The PDK used here is ASAP7 with modified .lib files: the timing, capacitance and power values were changed, while the .lef, .gds and wire RC files are unchanged. All results below are for the modified .lib, and differ from what the original PDK gives.

**src/rtl/fpmul_arbiter_pkg.sv**
```systemverilog
// Shared constants and types for the fpmul sharing arbiter.
// Holds the operand width, the default multiplier latency, a couple of
// handy float constants and the in-flight tag record.
package fpmul_arbiter_pkg;

   // IEEE-754 single precision operand width
   localparam int FP_W = 32;

   // Default fpmul latency; must match the real multiplier instance
   localparam int FPMUL_LAT = 3;

   // Common float constants (1.0 and 2.0)
   localparam logic [31:0] FP_ONE = 32'h3F80_0000;
   localparam logic [31:0] FP_TWO = 32'h4000_0000;

   // Requester id field is wide enough for the largest supported NREQ (8)
   localparam int TAG_ID_W = 3;

   // One entry of the tag pipe that follows an operation through fpmul
   typedef struct packed {
      logic                vld;
      logic [TAG_ID_W-1:0] id;
   } tag_t;

endpackage

```
**src/rtl/fpmul_arbiter_rr.sv**
```systemverilog
// Purely combinational round-robin arbiter.
// Grants the first set request bit found searching circularly upward
// from ptr.  Shared by any front end that time-multiplexes an fp unit.
module rr_arbiter #(
   parameter int N = 4
) (
   input  logic [N-1:0]         req,
   input  logic [$clog2(N)-1:0] ptr,
   output logic [N-1:0]         gnt,
   output logic [$clog2(N)-1:0] gnt_idx,
   output logic                 any
);

   int cand;

   // Circular priority search starting at ptr; first hit wins
   always_comb begin
      gnt     = '0;
      gnt_idx = '0;
      any     = 1'b0;
      cand    = 0;
      for (int off = 0; off < N; off++) begin
         cand = int'(ptr) + off;
         if (cand >= N) begin
            cand = cand - N;
         end
         if (!any && req[cand]) begin
            gnt[cand] = 1'b1;
            gnt_idx   = cand[$clog2(N)-1:0];
            any       = 1'b1;
         end
      end
   end

endmodule

```
**src/rtl/fpmul_arbiter.sv**
```systemverilog
// Shares one pipelined fpmul among NREQ requesters.
// Each requester has a valid/ready operand channel and its own result
// register.  A round-robin arbiter issues at most one operand pair per
// cycle; a tag pipe running alongside the multiplier remembers who owns
// each product so it can be steered back to the right result register.
// Every requester may have only one operation outstanding at a time.
module fpmul_arbiter
   import fpmul_arbiter_pkg::*;
#(
   parameter int NREQ    = 4,
   parameter int MUL_LAT = FPMUL_LAT,
   parameter int W       = FP_W
) (
   input  logic              clk,
   input  logic              rst_n,
   input  logic [NREQ-1:0]   req_valid,
   output logic [NREQ-1:0]   req_ready,
   input  logic [NREQ*W-1:0] req_a,
   input  logic [NREQ*W-1:0] req_b,
   output logic [NREQ-1:0]   res_valid,
   input  logic [NREQ-1:0]   res_ready,
   output logic [NREQ*W-1:0] res_c,
   output logic [NREQ-1:0]   res_omu,
   output logic [W-1:0]      mul_a,
   output logic [W-1:0]      mul_b,
   input  logic [W-1:0]      mul_c,
   input  logic              mul_omu,
   output logic [NREQ-1:0]   busy
);

   localparam int PW = $clog2(NREQ);

   logic [PW-1:0]   rr_ptr_reg;
   logic [NREQ-1:0] busy_vec;
   logic [NREQ-1:0] elig;
   logic [NREQ-1:0] gnt;
   logic [PW-1:0]   gnt_idx;
   logic            gnt_any;
   logic [W-1:0]    sel_a;
   logic [W-1:0]    sel_b;
   logic [W-1:0]    mul_a_reg;
   logic [W-1:0]    mul_b_reg;
   tag_t            issue_tag;
   tag_t            last_tag;

   // Stage 0 travels with mul_a/mul_b; stage MUL_LAT lines up with the
   // multiplier output, so the capture happens MUL_LAT+1 edges after issue.
   tag_t            tag_reg [MUL_LAT+1];

   // A requester that is still waiting on (or holding) a result is never
   // offered the multiplier again.
   assign elig = req_valid & ~busy_vec;

   rr_arbiter #(
      .N (NREQ)
   ) u_rr (
      .req     (elig),
      .ptr     (rr_ptr_reg),
      .gnt     (gnt),
      .gnt_idx (gnt_idx),
      .any     (gnt_any)
   );

   // The grant is the ready; it only ever covers a valid, idle requester,
   // so a grant is always a transfer.
   assign req_ready = gnt;
   assign busy      = busy_vec;

   // Operand mux driven by the winning index
   assign sel_a = req_a[int'(gnt_idx)*W +: W];
   assign sel_b = req_b[int'(gnt_idx)*W +: W];

   // Build the tag that accompanies the operands into the multiplier
   always_comb begin
      issue_tag     = '0;
      issue_tag.vld = gnt_any;
      issue_tag.id  = TAG_ID_W'(gnt_idx);
   end

   // Operand registers feeding fpmul; zeros when nothing is issued
   always_ff @(posedge clk or negedge rst_n) begin
      if (!rst_n) begin
         mul_a_reg <= '0;
         mul_b_reg <= '0;
      end else if (gnt_any) begin
         mul_a_reg <= sel_a;
         mul_b_reg <= sel_b;
      end else begin
         mul_a_reg <= '0;
         mul_b_reg <= '0;
      end
   end

   assign mul_a = mul_a_reg;
   assign mul_b = mul_b_reg;

   // Round-robin pointer moves just past the requester that won
   always_ff @(posedge clk or negedge rst_n) begin
      if (!rst_n) begin
         rr_ptr_reg <= '0;
      end else if (gnt_any) begin
         if (gnt_idx == PW'(NREQ-1)) begin
            rr_ptr_reg <= '0;
         end else begin
            rr_ptr_reg <= gnt_idx + PW'(1);
         end
      end
   end

   // Free-running tag pipe; fpmul has no stall so neither does this.
   // Clearing it on reset drops every in-flight op, which also masks the
   // stale products that drain out of fpmul after reset is released.
   always_ff @(posedge clk or negedge rst_n) begin
      if (!rst_n) begin
         for (int s = 0; s <= MUL_LAT; s++) begin
            tag_reg[s] <= '0;
         end
      end else begin
         tag_reg[0] <= issue_tag;
         for (int s = 1; s <= MUL_LAT; s++) begin
            tag_reg[s] <= tag_reg[s-1];
         end
      end
   end

   assign last_tag = tag_reg[MUL_LAT];

   // Per-requester result register and busy flag
   for (genvar gi = 0; gi < NREQ; gi++) begin : g_req
      logic         res_vld_reg;
      logic [W-1:0] res_c_reg;
      logic         res_omu_reg;
      logic         busy_reg;
      logic         capture;
      logic         consume;

      // mul_c/mul_omu are only looked at when a live tag owned by us emerges
      assign capture = last_tag.vld && (last_tag.id == TAG_ID_W'(gi));
      assign consume = res_vld_reg && res_ready[gi];

      // Result capture / consume; data holds after consume until the next
      // product for this requester overwrites it.  Capture and consume
      // cannot coincide because only one op per requester is outstanding.
      always_ff @(posedge clk or negedge rst_n) begin
         if (!rst_n) begin
            res_vld_reg <= 1'b0;
            res_c_reg   <= '0;
            res_omu_reg <= 1'b0;
         end else if (capture) begin
            res_vld_reg <= 1'b1;
            res_c_reg   <= mul_c;
            res_omu_reg <= mul_omu;
         end else if (consume) begin
            res_vld_reg <= 1'b0;
         end
      end

      // Busy from the accept edge until the result is consumed; a new
      // request is therefore accepted no earlier than the following edge.
      always_ff @(posedge clk or negedge rst_n) begin
         if (!rst_n) begin
            busy_reg <= 1'b0;
         end else if (gnt[gi]) begin
            busy_reg <= 1'b1;
         end else if (consume) begin
            busy_reg <= 1'b0;
         end
      end

      assign res_valid[gi]       = res_vld_reg;
      assign res_c[gi*W +: W]    = res_c_reg;
      assign res_omu[gi]         = res_omu_reg;
      assign busy_vec[gi]        = busy_reg;
   end

endmodule
```
**config.mk**
```make
export PLATFORM = asap7
export DESIGN_NAME = fpmul_arbiter
export DESIGN_NICKNAME = d
export VERILOG_FILES = /design/src/rtl/fpmul_arbiter_pkg.sv /design/src/rtl/fpmul_arbiter_rr.sv /design/src/rtl/fpmul_arbiter.sv
export SDC_FILE = /design/constraint.sdc
export NUM_CORES = 1
export LEC_CHECK = 0
export ABC_CLOCK_PERIOD_IN_PS = 360
export BC_NLDM_LIB_FILES = /design/modified/asap7sc7p5t_AO_RVT_FF_nldm_211120.lib /design/modified/asap7sc7p5t_INVBUF_RVT_FF_nldm_220122.lib /design/modified/asap7sc7p5t_OA_RVT_FF_nldm_211120.lib /design/modified/asap7sc7p5t_SIMPLE_RVT_FF_nldm_211120.lib /design/modified/asap7sc7p5t_SEQ_RVT_FF_nldm_220123.lib
export BUFFER_PORTS_ARGS = -buffer_cell BUFx4_ASAP7_75t_R
export CAP_MARGIN = 0
export CORE_MARGIN = 1.2
export CORE_UTILIZATION = 30
export CORNER = BC
export DETAILED_ROUTE_END_ITERATION = 10
export GPL_TIMING_DRIVEN = 0
export PLACE_DENSITY = 0.53
export RECOVER_POWER = 100
export SYNTH_ARGS = -nofsm -noshare
export SYNTH_HDL_FRONTEND = slang
export SYNTH_HIERARCHICAL = 1
export SYNTH_MINIMUM_KEEP_SIZE = 0
export SYNTH_SLANG_ARGS = --single-unit
export TNS_END_PERCENT = 50
```
**constraint.sdc**
```tcl
# times in ps, capacitances in fF
create_clock -name clk -period 360 [get_ports clk]
set_input_delay 54 -clock clk [delete_from_list [all_inputs] [get_ports clk]]
set_output_delay 54 -clock clk [all_outputs]
set_load 0.5 [all_outputs]
```
**asap7_excerpts/config.mk**
```make
# From asap7/config.mk (excerpt)
# A value set with ?= is a default, which the design's own settings replace.
export DONT_USE_CELLS          = *x1p*_ASAP7* *xp*_ASAP7*
export DONT_USE_CELLS          += SDF* ICG*
export MIN_ROUTING_LAYER       ?= M2
export MIN_CLK_ROUTING_LAYER   ?= M4
export MAX_ROUTING_LAYER       ?= M7
```
**asap7_excerpts/tech.lef**
```lef
# From asap7/lef/asap7_tech_1x_201209.lef (excerpt)
LAYER M2
  TYPE ROUTING ;
  DIRECTION HORIZONTAL ;
  WIDTH 0.018 ;
  PITCH 0.045 0.036 ;
END M2
LAYER M3
  TYPE ROUTING ;
  DIRECTION VERTICAL ;
  PITCH 0.036 ;
  WIDTH 0.018 ;
END M3
LAYER M4
  TYPE ROUTING ;
  DIRECTION HORIZONTAL ;
  PITCH 0.048 ;
  WIDTH 0.024 ;
END M4
LAYER M5
  TYPE ROUTING ;
  DIRECTION VERTICAL ;
  PITCH 0.048 ;
  WIDTH 0.024 ;
END M5
LAYER M6
  TYPE ROUTING ;
  DIRECTION HORIZONTAL ;
  PITCH 0.064 ;
  WIDTH 0.032 ;
END M6
LAYER M7
  TYPE ROUTING ;
  DIRECTION VERTICAL ;
  PITCH 0.064 ;
  WIDTH 0.032 ;
  TYPE ROUTING ;
  DIRECTION VERTICAL ;
END M7
# From asap7/lef/asap7sc7p5t_28_R_1x_220121a.lef (excerpt)
SITE asap7sc7p5t
  CLASS CORE ;
  SIZE 0.054 BY 0.270 ;
END asap7sc7p5t
```
**asap7_excerpts/setRC.tcl**
```tcl
# From asap7/setRC.tcl (excerpt)
# Resistance in kohm and capacitance in fF, per um of wire. Final timing uses extracted values instead.
set_layer_rc -layer M2 -resistance 4.62311E-02 -capacitance 1.84542E-01
set_layer_rc -layer M3 -resistance 3.63251E-02 -capacitance 1.53955E-01
set_layer_rc -layer M4 -resistance 2.03083E-02 -capacitance 1.89434E-01
set_layer_rc -layer M5 -resistance 1.93005E-02 -capacitance 1.71593E-01
set_layer_rc -layer M6 -resistance 1.18619E-02 -capacitance 1.76146E-01
set_layer_rc -layer M7 -resistance 1.25311E-02 -capacitance 1.47030E-01
set_wire_rc -signal -resistance 3.23151E-02 -capacitance 1.73323E-01
set_wire_rc -clock -resistance 5.13971E-02 -capacitance 1.44549E-01
```
**asap7_excerpts/modified/cells.lib**
```liberty
/* modified .lib (not the original values) */
/* An excerpt, not the whole library; the values are the modified ones that the flow read. Cells:
   for some kinds of gate, the type with the most total area after synthesis (run 1). Some cells of
   the worst setup path after synthesis (run 1) are included. Some of that path's arcs have their
   delay table, with only the index points near the path's slews and loads. Of an arc's conditions,
   only those that set its delay on the path are kept. Further tables are examples, with their first
   few index points only. All files have the units and conditions of the first. Everything else is
   left out. */
/* /design/modified/asap7sc7p5t_AO_RVT_FF_nldm_211120.lib (modified) */
library (asap7sc7p5t_AO_RVT_FF_nldm_211120) {
  delay_model : table_lookup;
  capacitive_load_unit (1,ff);
  leakage_power_unit : "1pW";
  time_unit : "1ps";
  voltage_unit : "1V";
  nom_voltage : 0.77;
  lu_table_template (delay_template_7x7_x1) {
    variable_1 : input_net_transition;
    variable_2 : total_output_net_capacitance;
  }
  power_lut_template (power_template_7x7_x1) {
    variable_1 : input_transition_time;
    variable_2 : total_output_net_capacitance;
  }
  cell (AO21x1_ASAP7_75t_R) {
    area : 0.08748;
    leakage_power () {
      value : 171.412;
    }
    pin (Y) {
      direction : output;
      function : "(A1 * A2) + (B)";
      timing () {
        related_pin : "A1";
        timing_sense : positive_unate;
        timing_type : combinational;
        cell_fall (delay_template_7x7_x1) {
          index_1 ("10, 20");
          index_2 ("0.72, 1.44, 2.88");
          values ( \
            "22.5219, 25.6432, 31.0599", \
            "26.635, 29.7819, 35.2087" \
          );
        }
      }
      internal_power () {
        related_pin : "B";
        when : "(!A1 * !A2)";
        rise_power (power_template_7x7_x1) {
          index_1 ("5, 10");
          index_2 ("0.72, 1.44");
          values ( \
            "0.150721, 0.157812", \
            "0.143484, 0.149319" \
          );
        }
      }
    }
    pin (A1) {
      direction : input;
      capacitance : 0.632408;
    }
    pin (A2) {
      direction : input;
      capacitance : 0.646856;
    }
    pin (B) {
      direction : input;
      capacitance : 0.647152;
    }
  }
}
/* /design/modified/asap7sc7p5t_INVBUF_RVT_FF_nldm_220122.lib (modified) */
library (asap7sc7p5t_INVBUF_RVT_FF_nldm_211120) {
  lu_table_template (delay_template_7x7_x1) {
    variable_1 : input_net_transition;
    variable_2 : total_output_net_capacitance;
  }
  cell (BUFx12f_ASAP7_75t_R) {
    area : 0.26244;
    pin (Y) {
      direction : output;
      function : "A";
      timing () {
        related_pin : "A";
        timing_sense : positive_unate;
        timing_type : combinational;
        cell_rise (delay_template_7x7_x1) {
          index_1 ("80, 160");
          index_2 ("11.52, 23.04, 46.08");
          values ( \
            "20.7301, 23.4241, 28.1971", \
            "25.2985, 28.1475, 32.9957" \
          );
        }
      }
    }
    pin (A) {
      direction : input;
      capacitance : 3.30422;
    }
  }
  cell (BUFx2_ASAP7_75t_R) {
    area : 0.0729;
    leakage_power () {
      value : 109.593;
    }
    pin (Y) {
      direction : output;
      function : "A";
    }
    pin (A) {
      direction : input;
      capacitance : 0.732843;
    }
  }
  cell (INVx1_ASAP7_75t_R) {
    area : 0.04374;
    leakage_power () {
      value : 67.5155;
    }
    pin (Y) {
      direction : output;
      function : "!A";
    }
    pin (A) {
      direction : input;
      capacitance : 0.806785;
    }
  }
  cell (INVx2_ASAP7_75t_R) {
    area : 0.05832;
    pin (Y) {
      direction : output;
      function : "!A";
      timing () {
        related_pin : "A";
        timing_sense : negative_unate;
        timing_type : combinational;
        cell_fall (delay_template_7x7_x1) {
          index_1 ("10, 20, 40");
          index_2 ("2.88, 5.76");
          values ( \
            "7.00724, 10.1525", \
            "8.95954, 12.8774", \
            "11.4913, 16.7225" \
          );
        }
      }
    }
    pin (A) {
      direction : input;
      capacitance : 1.55813;
    }
  }
}
/* /design/modified/asap7sc7p5t_OA_RVT_FF_nldm_211120.lib (modified) */
library (asap7sc7p5t_OA_RVT_FF_nldm_211120) {
  lu_table_template (delay_template_7x7_x1) {
    variable_1 : input_net_transition;
    variable_2 : total_output_net_capacitance;
  }
  cell (OA21x2_ASAP7_75t_R) {
    area : 0.10206;
    leakage_power () {
      value : 142.072;
    }
    pin (Y) {
      direction : output;
      function : "(A1 * B) + (A2 * B)";
      timing () {
        related_pin : "B";
        timing_sense : positive_unate;
        timing_type : combinational;
        when : "(A1 * !A2)";
        cell_rise (delay_template_7x7_x1) {
          index_1 ("10, 20");
          index_2 ("1.44, 2.88");
          values ( \
            "14.2251, 16.341", \
            "15.7132, 17.8262" \
          );
        }
      }
    }
    pin (A1) {
      direction : input;
      capacitance : 0.772946;
    }
    pin (A2) {
      direction : input;
      capacitance : 0.810612;
    }
    pin (B) {
      direction : input;
      capacitance : 0.795401;
    }
  }
}
/* /design/modified/asap7sc7p5t_SIMPLE_RVT_FF_nldm_211120.lib (modified) */
library (asap7sc7p5t_SIMPLE_RVT_FF_nldm_250407) {
  lu_table_template (delay_template_7x7) {
    variable_1 : input_net_transition;
    variable_2 : total_output_net_capacitance;
  }
  power_lut_template (power_template_7x7) {
    variable_1 : input_transition_time;
    variable_2 : total_output_net_capacitance;
  }
  cell (AND2x2_ASAP7_75t_R) {
    area : 0.08748;
    cell_leakage_power : 137.084;
    leakage_power () {
      value : 137.084;
    }
    pin (Y) {
      direction : output;
      function : "(A * B)";
      timing () {
        related_pin : "A";
        timing_sense : positive_unate;
        timing_type : combinational;
        cell_rise (delay_template_7x7) {
          index_1 ("5, 10, 20");
          index_2 ("1.44, 2.88, 5.76");
          values ( \
            "11.7278, 13.736, 17.2001", \
            "12.5106, 14.5169, 17.9764", \
            "13.9077, 15.9246, 19.3943" \
          );
        }
      }
      internal_power () {
        related_pin : "B";
        rise_power (power_template_7x7) {
          index_1 ("5, 10, 20");
          index_2 ("1.44, 2.88, 5.76");
          values ( \
            "0.687194, 0.710142, 0.73223", \
            "0.676803, 0.696862, 0.721184", \
            "0.663726, 0.676133, 0.702186" \
          );
        }
      }
    }
    pin (A) {
      direction : input;
      capacitance : 0.605114;
    }
    pin (B) {
      direction : input;
      capacitance : 0.617402;
    }
  }
  cell (NAND2x1_ASAP7_75t_R) {
    area : 0.08748;
    cell_leakage_power : 139.474;
    leakage_power () {
      value : 139.474;
    }
    pin (Y) {
      direction : output;
      function : "(!A) + (!B)";
      timing () {
        related_pin : "B";
        timing_sense : negative_unate;
        timing_type : combinational;
        cell_rise (delay_template_7x7) {
          index_1 ("10, 20");
          index_2 ("0.72, 1.44, 2.88");
          values ( \
            "10.3791, 13.1888, 18.474", \
            "13.3614, 17.0772, 22.9622" \
          );
        }
      }
    }
    pin (A) {
      direction : input;
      capacitance : 1.10056;
    }
    pin (B) {
      direction : input;
      capacitance : 1.10216;
    }
  }
  cell (NOR2x2_ASAP7_75t_R) {
    area : 0.1458;
    cell_leakage_power : 111.015;
    leakage_power () {
      value : 111.015;
    }
    pin (Y) {
      direction : output;
      function : "(!A * !B)";
      timing () {
        related_pin : "A";
        timing_sense : negative_unate;
        timing_type : combinational;
        cell_rise (delay_template_7x7) {
          index_1 ("5, 10");
          index_2 ("1.44, 2.88, 5.76");
          values ( \
            "5.39546, 6.91874, 9.89309", \
            "6.34488, 7.92117, 10.9136" \
          );
        }
      }
    }
    pin (A) {
      direction : input;
      capacitance : 2.57214;
    }
    pin (B) {
      direction : input;
      capacitance : 2.71643;
    }
  }
  cell (OR4x1_ASAP7_75t_R) {
    area : 0.10206;
    cell_leakage_power : 71.7046;
    leakage_power () {
      value : 71.7046;
    }
    pin (Y) {
      direction : output;
      function : "(A) + (B) + (C) + (D)";
      timing () {
        related_pin : "A";
        timing_sense : positive_unate;
        timing_type : combinational;
        cell_rise (delay_template_7x7) {
          index_1 ("5, 10, 20");
          index_2 ("0.72, 1.44, 2.88");
          values ( \
            "9.26357, 11.1763, 14.7633", \
            "10.5872, 12.5022, 16.0997", \
            "12.4117, 14.3649, 17.9931" \
          );
        }
      }
    }
    pin (A) {
      direction : input;
      capacitance : 0.794885;
    }
    pin (B) {
      direction : input;
      capacitance : 0.74251;
    }
    pin (C) {
      direction : input;
      capacitance : 0.740924;
    }
    pin (D) {
      direction : input;
      capacitance : 0.762836;
    }
  }
  cell (TIEHIx1_ASAP7_75t_R) {
    area : 0.04374;
    cell_leakage_power : 1.47024;
    leakage_power () {
      value : 1.47024;
    }
    pin (H) {
      direction : output;
      function : "1";
    }
  }
  cell (XNOR2x2_ASAP7_75t_R) {
    area : 0.16038;
    cell_leakage_power : 205.305;
    leakage_power () {
      value : 205.305;
    }
    pin (Y) {
      direction : output;
      function : "(A * B) + (!A * !B)";
      timing () {
        related_pin : "B";
        timing_sense : negative_unate;
        timing_type : combinational;
        when : "!A";
        cell_fall (delay_template_7x7) {
          index_1 ("5, 10");
          index_2 ("1.44, 2.88");
          values ( \
            "35.1208, 38.8312", \
            "36.8369, 40.5401" \
          );
        }
      }
    }
    pin (A) {
      direction : input;
      capacitance : 1.04977;
    }
    pin (B) {
      direction : input;
      capacitance : 0.98391;
    }
  }
}
/* /design/modified/asap7sc7p5t_SEQ_RVT_FF_nldm_220123.lib (modified) */
library (asap7sc7p5t_SEQ_RVT_FF_nldm_220123) {
  lu_table_template (delay_template_7x7) {
    variable_1 : input_net_transition;
    variable_2 : total_output_net_capacitance;
  }
  power_lut_template (passive_power_template_7x1) {
    variable_1 : input_transition_time;
  }
  cell (DFFASRHQNx1_ASAP7_75t_R) {
    area : 0.37908;
    leakage_power () {
      value : 366.088;
    }
    pin (QN) {
      direction : output;
      function : "IQN";
      timing () {
        related_pin : "CLK";
        timing_sense : non_unate;
        timing_type : rising_edge;
        cell_fall (delay_template_7x7) {
          index_1 ("5, 10");
          index_2 ("0.72, 1.44, 2.88");
          values ( \
            "49.3052, 54.5949, 63.1214", \
            "51.3737, 56.6702, 65.1976" \
          );
        }
      }
    }
    pin (CLK) {
      direction : input;
      capacitance : 0.583656;
      internal_power () {
        when : "(!D * !RESETN * !SETN * !QN)";
        rise_power (passive_power_template_7x1) {
          index_1 ("5, 10, 20");
          values ( \
            "0.438195, 0.431855, 0.425713" \
          );
        }
      }
    }
    pin (D) {
      direction : input;
      capacitance : 0.723178;
    }
    pin (RESETN) {
      direction : input;
      capacitance : 0.931374;
    }
    pin (SETN) {
      direction : input;
      capacitance : 1.35077;
    }
    ff (IQN,IQNN) {
      clear : "!SETN";
      clocked_on : "CLK";
      next_state : "!D";
      preset : "!RESETN";
    }
  }
}
```
(results with the modified .lib)
== After elaboration in Yosys (flattened, before gate mapping) ==
Index checks and enable logic that the tools add are counted.
Word-level totals
  output and inout port bits: 208
  logic and storage cells: 136
  bits of input ports: 299
  register bits after elaboration: 218
Operators by class
  shifts and indexed selects: 2
  mux-type cells: 51
  add/subtract/negate cells: 8
  $lt $le $gt $ge: 12
  eq/ne operators: 4
  bitwise operators: 5
  reductions and logical operators: 27
Operator list (count)
  $shiftx A128 B8 Y32: 2
  $mux W32: 6
  $ge A32 B1 Y1 const B: 4
  $lt A32 B4 Y1 const B: 4
  $ge A32 B4 Y1 const B: 3
  $sub A32 B4 Y32 const B: 3
  $mux W1: 28
  $mux W4: 4
  $reduce_bool A2 Y1: 8
  $logic_and A1 B1 Y1: 15
  $or A4 B4 Y4: 3
  $mux W2: 5
  $bmux W1 S2: 4
  $demux W1 S2: 4
  $add A2 B2 Y3 const B: 2
  $eq A2 B2 Y1 const B: 3
  $and A4 B4 Y4: 1
  $not A4 Y4: 1
  $sub A2 B3 Y4 const B: 1
  $add A2 B1 Y3 const B: 1
  $ge A2 B3 Y1 const B: 1
  $logic_not A1 Y1: 3
  $logic_not A3 Y1: 1
  $add A2 B1 Y2 const B: 1
  $eq A2 B1 Y1 const B: 1

== Longest topological paths before layout ==
Gate-level depths: netlist (run 1).
  word-level depth: 17
  gate-level depth with buffers: 10
  depth with buffers taken out: 7

== By module ==
Netlist (run 1), hierarchy kept.
Modules (own cells, without submodules)
  fpmul_arbiter: sequential area each 82.639 um2, area an instance 160.774 um2, instances 1, cells each 1149
  rr_arbiter: sequential area each 0.000 um2, area an instance 3.003 um2, instances 1, cells each 29

== Worst setup path after synthesis (run 1) ==
Ideal clock, no wire load.
  path type: register -> register
  start: reg rr_ptr_reg[0]
  end: reg rr_ptr_reg[1]
  arrival time: 265.9 ps
  library setup time: 19.7 ps
  period minus slack after synthesis: 285.6 ps
  stages on the path, launching flop included: 10
  setup slack: 74.4 ps
  required time: 340.3 ps
  path buffers: 2
  cells stage by stage: DFFASRHQNx1 INVx1 INVx2 AO21x1 AOI22x1 BUFx12f BUFx6f XNOR2x2 NAND2x1 OA21x2
Between the ends
  word-level cells in the longest chain between the ends: 17
  elaborated cells between the ends (all ways): 44
  those cells by class: add/sub (8); order compare (4); eq/ne (1); mux (25); reduce/logical (6)
Ends and longest elaborated chain
  start, declared: line fpmul_arbiter.sv:33  | logic [PW-1:0] rr_ptr_reg;
  start signal, assigned: line fpmul_arbiter.sv:105  | rr_ptr_reg <= gnt_idx + PW'(1);
  parallel branches: the longest is 14 deep, another holds $sub A32 B4 Y32
  $mux W2 (*): line fpmul_arbiter_rr.sv:27  | if (!any && req[cand]) begin
  named net gnt_idx[1]: line fpmul_arbiter.sv:37  | logic [PW-1:0] gnt_idx;
  $add A2 B1 Y2 / $eq A2 B2 Y1 (equally long branches): line fpmul_arbiter.sv:105, fpmul_arbiter.sv:102
  $mux W2 (*): line fpmul_arbiter.sv:102  | if (gnt_idx == PW'(NREQ-1)) begin
Mark *: on every way through the listed nets, which the timed path passes. The select of a mux whose other input is x is not followed.
A chain may end at the register's enable or synchronous reset.

== Final worst setup path (run 1) ==
  start: reg rr_ptr_reg[0]
  end: reg mul_a_reg[26], in the netlist mul_a[26]
Between the ends
  word-level cells in the longest chain between the ends: 17
  elaborated cells between the ends (all ways): 43
  those cells by class: add/sub (7); order compare (4); shift (1); mux (25); reduce/logical (6)
Ends and longest elaborated chain
  parallel branches: the longest is 14 deep, another holds $sub A32 B4 Y32
  $mux W2 (*): line fpmul_arbiter_rr.sv:27
  named net gnt_idx[1]: line fpmul_arbiter.sv:37
  $shiftx A128 B8 Y32 (*): line fpmul_arbiter.sv:70  | assign sel_a = req_a[int'(gnt_idx)*W +: W];
  $mux W32 (*): line fpmul_arbiter.sv:85  | end else if (gnt_any) begin
  end signal, assigned: line fpmul_arbiter.sv:86  | mul_a_reg <= sel_a;
  end, declared: line fpmul_arbiter.sv:41  | logic [W-1:0] mul_a_reg;
Marks and branches as above.

== Cells and area after synthesis (run 1), for the excerpt's cell types ==
Cells by type
  DFFASRHQNx1: count 218, total area 82.639 um2
  AO21x1: count 196, total area 17.146 um2
  AND2x2: count 133, total area 11.635 um2
  INVx1: count 222, total area 9.710 um2
  OA21x2: count 68, total area 6.940 um2
  BUFx2: count 54, total area 3.937 um2
  OR4x1: count 34, total area 3.470 um2
  NAND2x1: count 38, total area 3.324 um2
  BUFx12f: count 1, total area 0.262 um2
  XNOR2x2: count 1, total area 0.160 um2
  NOR2x2: count 1, total area 0.146 um2
  INVx2: count 1, total area 0.058 um2
  TIEHIx1: count 1, total area 0.044 um2
  types not in the excerpt (19): count 210, total area 24.305 um2
  all cells: count 1178, total area 163.777 um2

== Cell delays on the worst setup path before layout (run 1) ==
Ideal clock, no wire load.
Start of the path
  path type: register -> register
  launch clock arrival: 0.0 ps
Arcs
  DFFASRHQNx1: timing arc CLK -> QN, edge in and out rise -> fall, input slew 0.0 ps, fanout 2, output load 2.07 fF, arc delay 56.3 ps
  INVx1: timing arc A -> Y, edge in and out fall -> rise, input slew 30.3 ps, fanout 6, output load 5.96 fF, arc delay 25.3 ps
  INVx2: timing arc A -> Y, edge in and out rise -> fall, input slew 36.7 ps, fanout 7, output load 4.71 fF, arc delay 14.3 ps
  AO21x1: timing arc A1 -> Y, edge in and out fall -> fall, input slew 17.7 ps, fanout 1, output load 1.36 fF, arc delay 28.5 ps
  AOI22x1: timing arc A2 -> Y, edge in and out fall -> rise, input slew 14.9 ps, fanout 5, output load 8.76 fF, arc delay 45.9 ps
  BUFx12f: timing arc A -> Y, edge in and out rise -> rise, input slew 82.5 ps, fanout 10, output load 16.93 fF, arc delay 22.1 ps
  BUFx6f: timing arc A -> Y, edge in and out rise -> rise, input slew 12.4 ps, fanout 10, output load 6.43 fF, arc delay 12.5 ps
  XNOR2x2: timing arc B -> Y, edge in and out rise -> fall, input slew 8.0 ps, fanout 1, output load 1.10 fF, arc delay 35.3 ps
  NAND2x1: timing arc B -> Y, edge in and out fall -> rise, input slew 12.0 ps, fanout 1, output load 0.80 fF, arc delay 11.3 ps
  OA21x2: timing arc B -> Y, edge in and out rise -> rise, input slew 18.7 ps, fanout 1, output load 0.72 fF, arc delay 14.5 ps
At the end point
  arrival time: 265.9 ps
  required time: 340.3 ps
  setup slack: 74.4 ps

(results with the modified .lib)
==> results of run 1 <==
[where the power goes]
| part | internal, µW | leakage, µW | switching (µW) | total, µW |
|---|---|---|---|---|
| Sequential | 2030 | 0.0483 | 183 | 2210 |
| Combinational | 2770 | 0.136 | 1530 | 4300 |
| Clock | 626 | 0.00642 | 376 | 1000 |
[path summary, 6_finish.rpt]
check | from | endpoint | slack [ps] | cells past startpoint
setup reg to reg | rr_ptr_reg[0] | mul_a[26] | 30 | 9
hold reg to reg | tag_reg[8] | tag_reg[4] | 35 | 1
hold / removal | mul_c[6] | g_req[3].res_c_reg[6] | 7 | 2
max in group asynchronous | rst_n | g_req[2].res_c_reg[26] | 125 | 3
setup / recovery | rr_ptr_reg[0] | mul_a[26] | 30 | 9
min in group asynchronous | rst_n | g_req[3].res_c_reg[5] | 21 | 1
[through the flow]
step | cell area [µm²] | util | setup slack [ps] | total power, µW
floorplan | 173 | - | 74.4 | 4940
global placement | 230 | 0.430 | 51.9 | 6630
detailed placement | 231 | 0.433 | 53.2 | 6640
CTS | 237 | 0.443 | 46.4 | 7640
global route | 235 | 0.440 | 17.5 | 7740
finish | 235 | 0.440 | 30.4 | 7510
[timing repair]
| item | CTS | global route |
|---|---|---|
| gates resized for setup | 0 | 0 |
| setup endpoints to repair | 0 | 0 |
| hold endpoints to repair | 2 | 1 |
| hold buffers | 2 | 1 |
[metal layers]
layer,up-vias,global-route usage,wire [µm]
M4,215,0.0856,1000
M2,7255,0.201,1970
M3,977,0.182,2400
M7,-,0,0
M6,2,0.00121,11
M1,5081,-,-
M5,10,0.0338,327
[synthesized netlist by cell type, drive strengths merged]
| library cell | n | share of area |
|---|---|---|
| INV | 226 | 0.061 |
| DFFASRHQN | 218 | 0.50 |
| AO21 | 205 | 0.11 |
| AND2 | 133 | 0.071 |
| BUF | 100 | 0.055 |
| OA21 | 68 | 0.042 |
| AO22 | 65 | 0.058 |
| NAND2 | 39 | 0.021 |
| AND3 | 34 | 0.018 |
| OR4 | 34 | 0.021 |
| AND4 | 33 | 0.021 |
| AOI21 | 4 | 0.0028 |
| OA211 | 4 | 0.0028 |
| OAI21 | 4 | 0.0028 |
| AO221 | 2 | 0.0018 |
| AOI22 | 2 | 0.0018 |
| NOR2 | 2 | 0.0014 |
| OR3 | 2 | 0.0012 |
| OAI22 | 1 | 0.00089 |
| TIEHI | 1 | 0.00027 |
| XNOR2 | 1 | 0.00098 |
[critical path: cells and delay by family (launching register included)]
family	cells	cell delay (ps)
AO/OA/AOI/OAI	4	128
buffers and inverters	4	92
flip-flops	1	62
AND/OR/NAND/NOR	1	13
[logic make-up (layout without fill, tap and decap cells)]
logic type             Yosys count  count (layout)  synth area share
buffers and inverters          326             858             0.116
AO/OA/AOI/OAI                  355             355             0.223
flip-flops                     218             218             0.505
other                            1             218          0.000267
AND/OR/NAND/NOR                277             277             0.155
XOR/XNOR                         1               1          0.000979
[cells in the final DEF, fill, tap and decap left out]
cell and count:
AND2x2 133, CKINVDCx5p33 1, AOI21x1 4, BUFx24 1
NAND2x1 39, BUFx6f 9, INVx1 224, AO221x1 2
OR3x1 2, XNOR2x2 1, OR4x1 34, AND4x1 33
BUFx4 505, OAI22x1 1, BUFx4f 1, BUFx3 10
OA21x2 68, TIEHIx1 218, OAI21x1 4, NOR2x2 1
AO22x1 2, AOI22x1 2, AND3x1 34, AO21x1 196
DFFASRHQNx1 218, NOR2x1 1, OA211x2 4, AO21x2 9
INVx3 3, BUFx2 86, BUFx12f 1, BUFx12 1
BUFx8 6, AO22x2 63, BUFx16f 10
[cell type report]
cell class | instances | area share
tie | 218 | 0.0406
clock inverter | 2 | 0.00168
clock buffer | 18 | 0.0210
inverter | 226 | 0.0424
buffer | 100 | 0.0355
tap | 170 | 0.0211
multi-input combinational | 633 | 0.264
timing repair buffer | 512 | 0.222
sequential | 218 | 0.352
==> impl_results.md, run 1 <==
* Status: finished, final reports clean
* Initial Util at 0.307
* Total Wirelength at 5.71 mm
* Seq/Total Area, Yosys at 0.505
* Hold WS at ~6.5 ps
* Post-Layout Cell Count at 2097
* Number of setup buffers added after CTS at 0
* CTS buffer count at 13
* Worst-path clk slew at between 20 and 30 ps
* Yosys cell types at 32
* CTS Root Cell: BUFx8
* Largest register FFs at approximately 130
* Fmax at 3030 MHz
* Area grow syn2layout at 43.4%
* Max clock buf depth at 3
* Clk_skew at slightly below 6 ps
* Vias per inst at between 6 and 7
* Yosys reg bits at around 220
* Diodes inserted at 0
* Final nets at between 2000 and 2500
* Syn Area/Cell at roughly 0.14 µm²
* Worst-margin pin slew at roughly 220 ps
* CTS tree: built
* Maximum vdd ir drop at between 8000 and 9000 µV
* Mapped Cells at ~1200
* Setup crit end kind: flop
* CP arrival at 362 ps
* RSZ-0062 raised after global routing: no
* Final slew viol count at 0
* Final Hold Vio Count at 0
* Worst path slowest cell: DFFASRHQNx1
* Critical path's largest stage delay at 62 ps
* 1st-iter DRT viols at 208
* First-pass iteration count of the detailed router at 4
* Crit path max fanout at 10
* Vias in the first global route at roughly 13000
* I/O pin total at between 500 and 600
* CP Cell Sequence: INVx1 > INVx1 > AO21x1 > AOI22x1 > BUFx12f > BUFx2 > AND2x2 > AO21x1 > AO22x2
* Min Tclk post-route at between 300 and 400 ps
* Setup TNS at 0 ps
* Seq. cell area at 82.6 µm²
* Dpl hpwl at approximately 4.7 mm
* MaxCap Viol Count at 0
* DRT antenna net count at 0
* Area of the multi-input gates at slightly above 60 µm²
* CTS HTree Levels at 1
* Port buffer count at about 510
* Residual DRC at 0
* Layout cell share with drive strength beyond 1 at 0.474
* FP Rows at 85
* Clock sink count at 218
* Remaining Overflow, GRT at 0
* Worst skew pair latency at 53 ps
* Die Wd at between 20 and 30 µm
* Final Wtd Congestion at between 0.5 and 0.6
* Cell area power density at roughly 32000 nW/µm²
* Setup violations, final at 0
* Crit path required time at roughly 390 ps
* Syn Std Cell Area at 164 µm²
* Leakage power of the design at 0.191 µW
* YS warnings at 33
* Final period utilization at 0.916
* Slew HR at 0.316
* Core area at between 500 and 600 µm²
* All-Layer GR Usage at 0.101
* Fill cells at ~2800
* Via count at about 14000
* Largest net degree at the start of global routing at 67
* Type of the worst min-delay path: input port to flop
* Global-route wire length before repair at just over 8 mm
* Die Y at approximately 26 µm
* DR WL/cell at about 2.7 µm
* Worst Setup Path Type: flop to flop
* Die area at 664 µm²
* DP Cell Count at approximately 2100
* Startpoint types: flop
Power figures use the tool's default switching activity.
==> run 2, diff against run 1 <==
RECOVER_POWER = 50   (was 100)
(results with the modified .lib)
==> run 2 against run 1 <==
Core utilization grew 0.093 points; power is 0.54% higher; clock power is essentially flat; clock skew about the same; wire length about the same; critical path depth is the same; die area did not move; via count is 0.11% higher; critical path type unchanged; largest cell class unchanged; largest power group unchanged.
==> impl_results.md, run 2 (same netlist as run 1, synthesis figures left out) <==
* Setup TNS at 0 ps
* Crit path top cell by count: AO21x1
* Maximum vdd ir drop at 8510 µV
* Number of setup buffers added after CTS at 0
* Crit path max fanout at 10
* Min Tclk post-route at between 300 and 400 ps
* Final Wtd Congestion at around 0.58
* Worst-path clk slew at ~25 ps
* Hold depth at 2
* Worst Setup Path Type: flop to flop
* Setup violations, final at 0
* Diodes inserted at 0
* Final period utilization at 0.877
* Die Y at approximately 26 µm
* Reg2Reg Capture Point: mul_b[4]
* Worst-margin pin slew at roughly 220 ps
* Status: finished, final reports clean
* Slew HR at 0.314
* Clk_skew at approximately 6.0 ps
* Internal reg-to-reg setup slack at around 44 ps
* Port buffer count at 506
* MaxCap Viol Count at 0
* Worst skew pair latency at about 53 ps
* Clock sink count at between 200 and 250
* Critical path's largest stage delay at between 60 and 70 ps
* Routed wl M4 at about 1.0 mm
* Tot Pwr at 7550 µW
* Layout cell share with drive strength beyond 1 at 0.475
* Hold path startpoint: mul_c[9]
* Crit path required time at 392 ps
* Fmax at roughly 3200 MHz
* Die Wd at 25.8 µm
* Initial Util at 0.307
* Vias per inst at between 6 and 7
* Area grow syn2layout at 43.7%
* Global-route wire length before repair at just over 8 mm
* R2r startpoint: rr_ptr_reg[0]
* CP Cell Sequence: INVx1 > INVx2 > AO21x1 > AOI22x1 > BUFx12f > BUFx6f > AND2x2 > AO21x1 > AO22x2
* Vias in the first global route at 13000
* RSZ-0062 raised after global routing: no
* CTS buffer count at 13
* DR WL/cell at between 2 and 3 µm
* All-Layer GR Usage at 0.101
* Startpoint types: flop
* DRT M2 WL at 1.97 mm
* Total Wirelength at ~5.7 mm
* Dpl hpwl at approximately 4.7 mm
* Fill cells at 2817
* Type of the worst min-delay path: input port to flop
* CTS-repair resized insts at 0
* Leakage power of the design at about 0.19 µW
* Core area at 534 µm²
* Max clock buf depth at 3
* Setup crit end kind: flop
* DRT antenna net count at 0
* CP arrival at about 350 ps
* Endpoint of the worst hold path: g_req[3].res_c_reg[9]
* Seq. cell area at approximately 83 µm²
* Worst reg-to-reg path cell count at 9
* Residual DRC at 0
* 1st-iter DRT viols at 196
* Final nets at 2221
* Commonest non-fill, non-tap cell in the layout: BUFx4
* Cell area power density at ~32000 nW/µm²
* Die area at approximately 660 µm²
* Routed wl M3 at about 2.4 mm
* I/O pin total at between 500 and 600
* Final Hold Vio Count at 0
* Final slew viol count at 0
* Area of the multi-input gates at ~62 µm²
* First-pass iteration count of the detailed router at 4
* Commonest cells after routing, fill and taps aside: 505 x BUFx4, 223 x INVx1, 218 x DFFASRHQNx1, 218 x TIEHIx1, 196 x AO21x1
* FP Rows at between 80 and 90
* CTS tree: built
* CTS Root Cell: BUFx8
* Worst path slowest cell: DFFASRHQNx1
* Largest register FFs at approximately 130
* CTS Hold Bufs at 2
* Via count at between 10000 and 15000
* CTS HTree Levels at 1
* Largest net degree at the start of global routing at 67
* Remaining Overflow, GRT at 0
## run 2: worst max-delay path by stage
stage	startpoint	end	cells after the start
floorplan	rr_ptr_reg[0]	rr_ptr_reg[1]	9
global placement	rr_ptr_reg[0]	mul_a[11]	9
detailed placement	rr_ptr_reg[0]	mul_a[11]	9
CTS	rr_ptr_reg[0]	mul_a[11]	9
global route	g_req[1].busy_reg	mul_b[5]	9
finish	rr_ptr_reg[0]	mul_b[4]	9
## run 2: report_power, final
group | switching (µW) | internal, µW
sequential | 183 | 2030
clock | 377 | 626
combinational | 1540 | 2800
total | 2100 | 5450
## run 2: final cells by class
type                       instances  area share
sequential                       218       0.351
multi-input combinational        633       0.264
timing repair buffer             512       0.221
inverter                         226      0.0423
tie                              218      0.0405
buffer                           100      0.0374
tap                              170      0.0211
clock buffer                      18      0.0209
clock inverter                     2     0.00167
## run 2: metrics by stage
step	setup WS (ps)	hold slack (ps)	cell area, µm²	utilization	std cells
2_1_floorplan	74.4	31.2	173	-	1395
3_3_place_gp	51.9	41.3	230	0.430	2071
3_5_place_dp	53.2	41.1	231	0.433	2074
4_1_cts	46.4	0.234	237	0.443	2096
5_1_grt	32.1	4.58	235	0.440	2097
6_report	44.1	6.28	235	0.440	2097
## run 2: critical path: cells and delay by family (launching register included)
| kind | cells | cell delay [ps] |
|---|---|---|
| DFF | 1 | 62 |
| AOI/OAI and AO/OA | 4 | 126 |
| buffers and inverters | 4 | 81 |
| and+or+nand+nor | 1 | 12 |
## run 2: per-layer routing
metal / share of wire / vias to the layer above / global-route usage
M6: 0.0012 / 2 / 0.00121
M7: 0 / - / 0
M4: 0.18 / 213 / 0.0856
M5: 0.057 / 8 / 0.0338
M3: 0.42 / 973 / 0.182
M1: - / 5081 / -
M2: 0.34 / 7278 / 0.201
==> run 3, diff against run 2 <==
--- a/config.mk
+++ b/config.mk
@@ -11,9 +11,9 @@
 export CAP_MARGIN = 0
 export CORE_MARGIN = 1.2
-export CORE_UTILIZATION = 30
+export CORE_UTILIZATION = 41
 export CORNER = BC
 export DETAILED_ROUTE_END_ITERATION = 10
 export GPL_TIMING_DRIVEN = 0
-export PLACE_DENSITY = 0.53
+export PLACE_DENSITY = 0.67
 export RECOVER_POWER = 50
 export SYNTH_ARGS = -nofsm -noshare
==> constraint.sdc (replaced) <==
# times in ps, capacitances in fF
create_clock -name clk -period 360 [get_ports clk]
set_input_delay 54 -clock clk [delete_from_list [all_inputs] [get_ports clk]]
set_output_delay 54 -clock clk [all_outputs]
set_load 5 [all_outputs]
(results with the modified .lib)
==> run 3 against run 2 <==
Power grew 7.9%; flip-flop and latch count is the same; wire length shrank 7.3%; first-iteration DRC count grew 22%; fmax grew 0.98%; clock-buffer cell count grew 14; global-route usage grew 2.3 points; critical path type unchanged; critical endpoint is now mul_a[5].
==> impl_results.md, run 3 (same netlist as run 1, synthesis figures left out) <==
* Status: finished, final reports clean
* First-pass iteration count of the detailed router at 5
* CTS-repair resized insts at 0
* CP Cell Sequence: INVx1 > INVx2 > AO21x1 > AOI22x1 > BUFx12f > BUFx6f > AND2x2 > AO21x1 > AO22x2
* Via count at about 14000
* Switching power total at 2720 µW
* Sw Share at 0.334
* Worst-path clk slew at 13 ps
* Hold depth at 3
* Slew HR at 0.205
* Min Tclk post-route at roughly 310 ps
* Final nets at ~2200
* Leakage power of the design at 0.191 µW
* Setup TNS at 0 ps
* DRT antenna net count at 0
* Final Hold Vio Count at 0
* Largest register FFs at about 130
* Setup violations, final at 0
* Commonest non-fill, non-tap cell in the layout: BUFx4
* FP Rows at between 70 and 80
* Final slew viol count at 0
* Global-route wire length before repair at approximately 8 mm
* Core area at just under 400 µm²
* Area grow syn2layout at 43.2%
* Crit path required time at 400 ps
* Commonest cells after routing, fill and taps aside: 508 x BUFx4, 223 x INVx1, 218 x DFFASRHQNx1, 218 x TIEHIx1, 196 x AO21x1
* Maximum vdd ir drop at ~9300 µV
* Remaining Overflow, GRT at 0
* Final period utilization at 0.869
* MaxCap Viol Count at 0
* Sequential Power Share at 0.272
* Clock sink count at about 220
* Number of setup buffers added after CTS at 0
* Diodes inserted at 0
* Worst path slowest cell: DFFASRHQNx1
* I/O pin total at just over 500
* Die area at roughly 500 µm²
* Max clock buf depth at 3
* Fill cells at 2211
* Total Wirelength at around 5.3 mm
* Internal reg-to-reg setup slack at roughly 47 ps
* Layout cell share with drive strength beyond 1 at 0.479
* All-Layer GR Usage at 0.125
* Combinational Power Share at 0.615
* Dpl hpwl at 4.40 mm
* CTS tree: built
* Worst Setup Path Type: flop to flop
* CTS HTree Levels at 1
* Final Wtd Congestion at 0.595
* Vias per inst at around 6.5
* RSZ-0062 raised after global routing: no
* Initial Util at 0.417
* CTS buffer count at 23
* Cell Int Power at about 5400 µW
* CP arrival at 353 ps
* 1st-iter DRT viols at around 240
* Worst-margin pin slew at roughly 250 ps
* Critical path's largest stage delay at slightly above 60 ps
* Worst skew pair latency at a little over 60 ps
* Setup crit end kind: flop
* Type of the worst min-delay path: input port to flop
* Crit path max fanout at 10
* Worst reg-to-reg path cell count at 9
* Clk_skew at roughly 4.9 ps
* CTS Root Cell: BUFx4
* DR WL/cell at between 2 and 3 µm
* Clock network power share at 0.113
* Die Y at roughly 22 µm
* Die Wd at about 22 µm
* Vias in the first global route at about 13000
* Crit path top cell by count: AO21x1
* Largest net degree at the start of global routing at 64
* Fmax at about 3200 MHz
* Port buffer count at about 510
* Tot Pwr at between 8000 and 9000 µW
* Residual DRC at 0
* Cell area power density at between 30000 and 40000 nW/µm²
* Startpoint types: flop
-- run 3: changes by cell type in the layout (fill, tap and decap cells not counted), sizes merged --
cell     before  now
INV         227  228
BUF         630  647
CKINVDC       1    0
-- run 3: final timing paths --
| path | start | endpoint |
|---|---|---|
| worst min register to register | tag_reg[4] | last_tag[0] |
| worst min-delay path | res_ready[0] | g_req[0].res_vld_reg |
| worst max-delay path | rr_ptr_reg[0] | mul_a[5] |
| min in group asynchronous | rst_n | g_req[1].res_c_reg[7] |
| worst max register to register | rr_ptr_reg[0] | mul_a[5] |
| max in group asynchronous | rst_n | g_req[2].res_c_reg[19] |
-- run 3: power groups by stage --
stage | clock network [µW] | registers, µW | logic, µW
floorplan | 0 | 2220 | 3410
global placement | 0 | 2250 | 5030
detailed placement | 0 | 2240 | 5060
CTS | 931 | 2220 | 5070
global route | 959 | 2240 | 5160
finish | 922 | 2220 | 5010
-- run 3: area by class of cell --
cell class	instances	area, µm²	area share
buffer	100	8.73	0.0372
clock buffer	32	4.99	0.0213
clock inverter	2	0.160	0.000684
inverter	226	9.96	0.0425
multi-input combinational	633	62.0	0.264
sequential	218	82.6	0.352
tap	146	4.26	0.0182
tie	218	9.54	0.0407
timing repair buffer	515	52.3	0.223
-- run 3: per-layer routing --
layer / GRT usage / vias to the layer above / wire [µm]
M5: 0.0534 / 4 / 377
M4: 0.0867 / 274 / 935
M6: 0 / 0 / 0
M3: 0.225 / 1127 / 2250
M7: 0 / - / 0
M2: 0.256 / 7151 / 1730
M1: - / 5111 / -
-- run 3: repair_timing --
item                                    in CTS  in global routing
hold endpoints to repair                    22                  6
hold buffers                                 5                  1
endpoints found under the setup margin       0                  0
-- run 3: stage by stage --
| step | worst slack [ps] | utilization | cell area [µm²] | hold WS (ps) | std cells |
|---|---|---|---|---|---|
| CTS | 50.9 | 0.601 | 236 | 0.429 | 2089 |
| finish | 47.2 | 0.597 | 235 | 3.52 | 2090 |
| floorplan | 74.4 | - | 173 | 31.2 | 1395 |
| global route | 35.8 | 0.597 | 235 | 0.0242 | 2090 |
| detailed placement | 52.8 | 0.587 | 230 | 41.1 | 2050 |
| global placement | 56.2 | 0.584 | 229 | 41.1 | 2047 |
-- run 3: critical path, delay by kind of cell (launching register included) --
kind	cells	cell delay [ps]
buffers and inverters	4	82
and+or+nand+nor	1	11
DFF	1	62
AOI/OAI and AO/OA	4	125
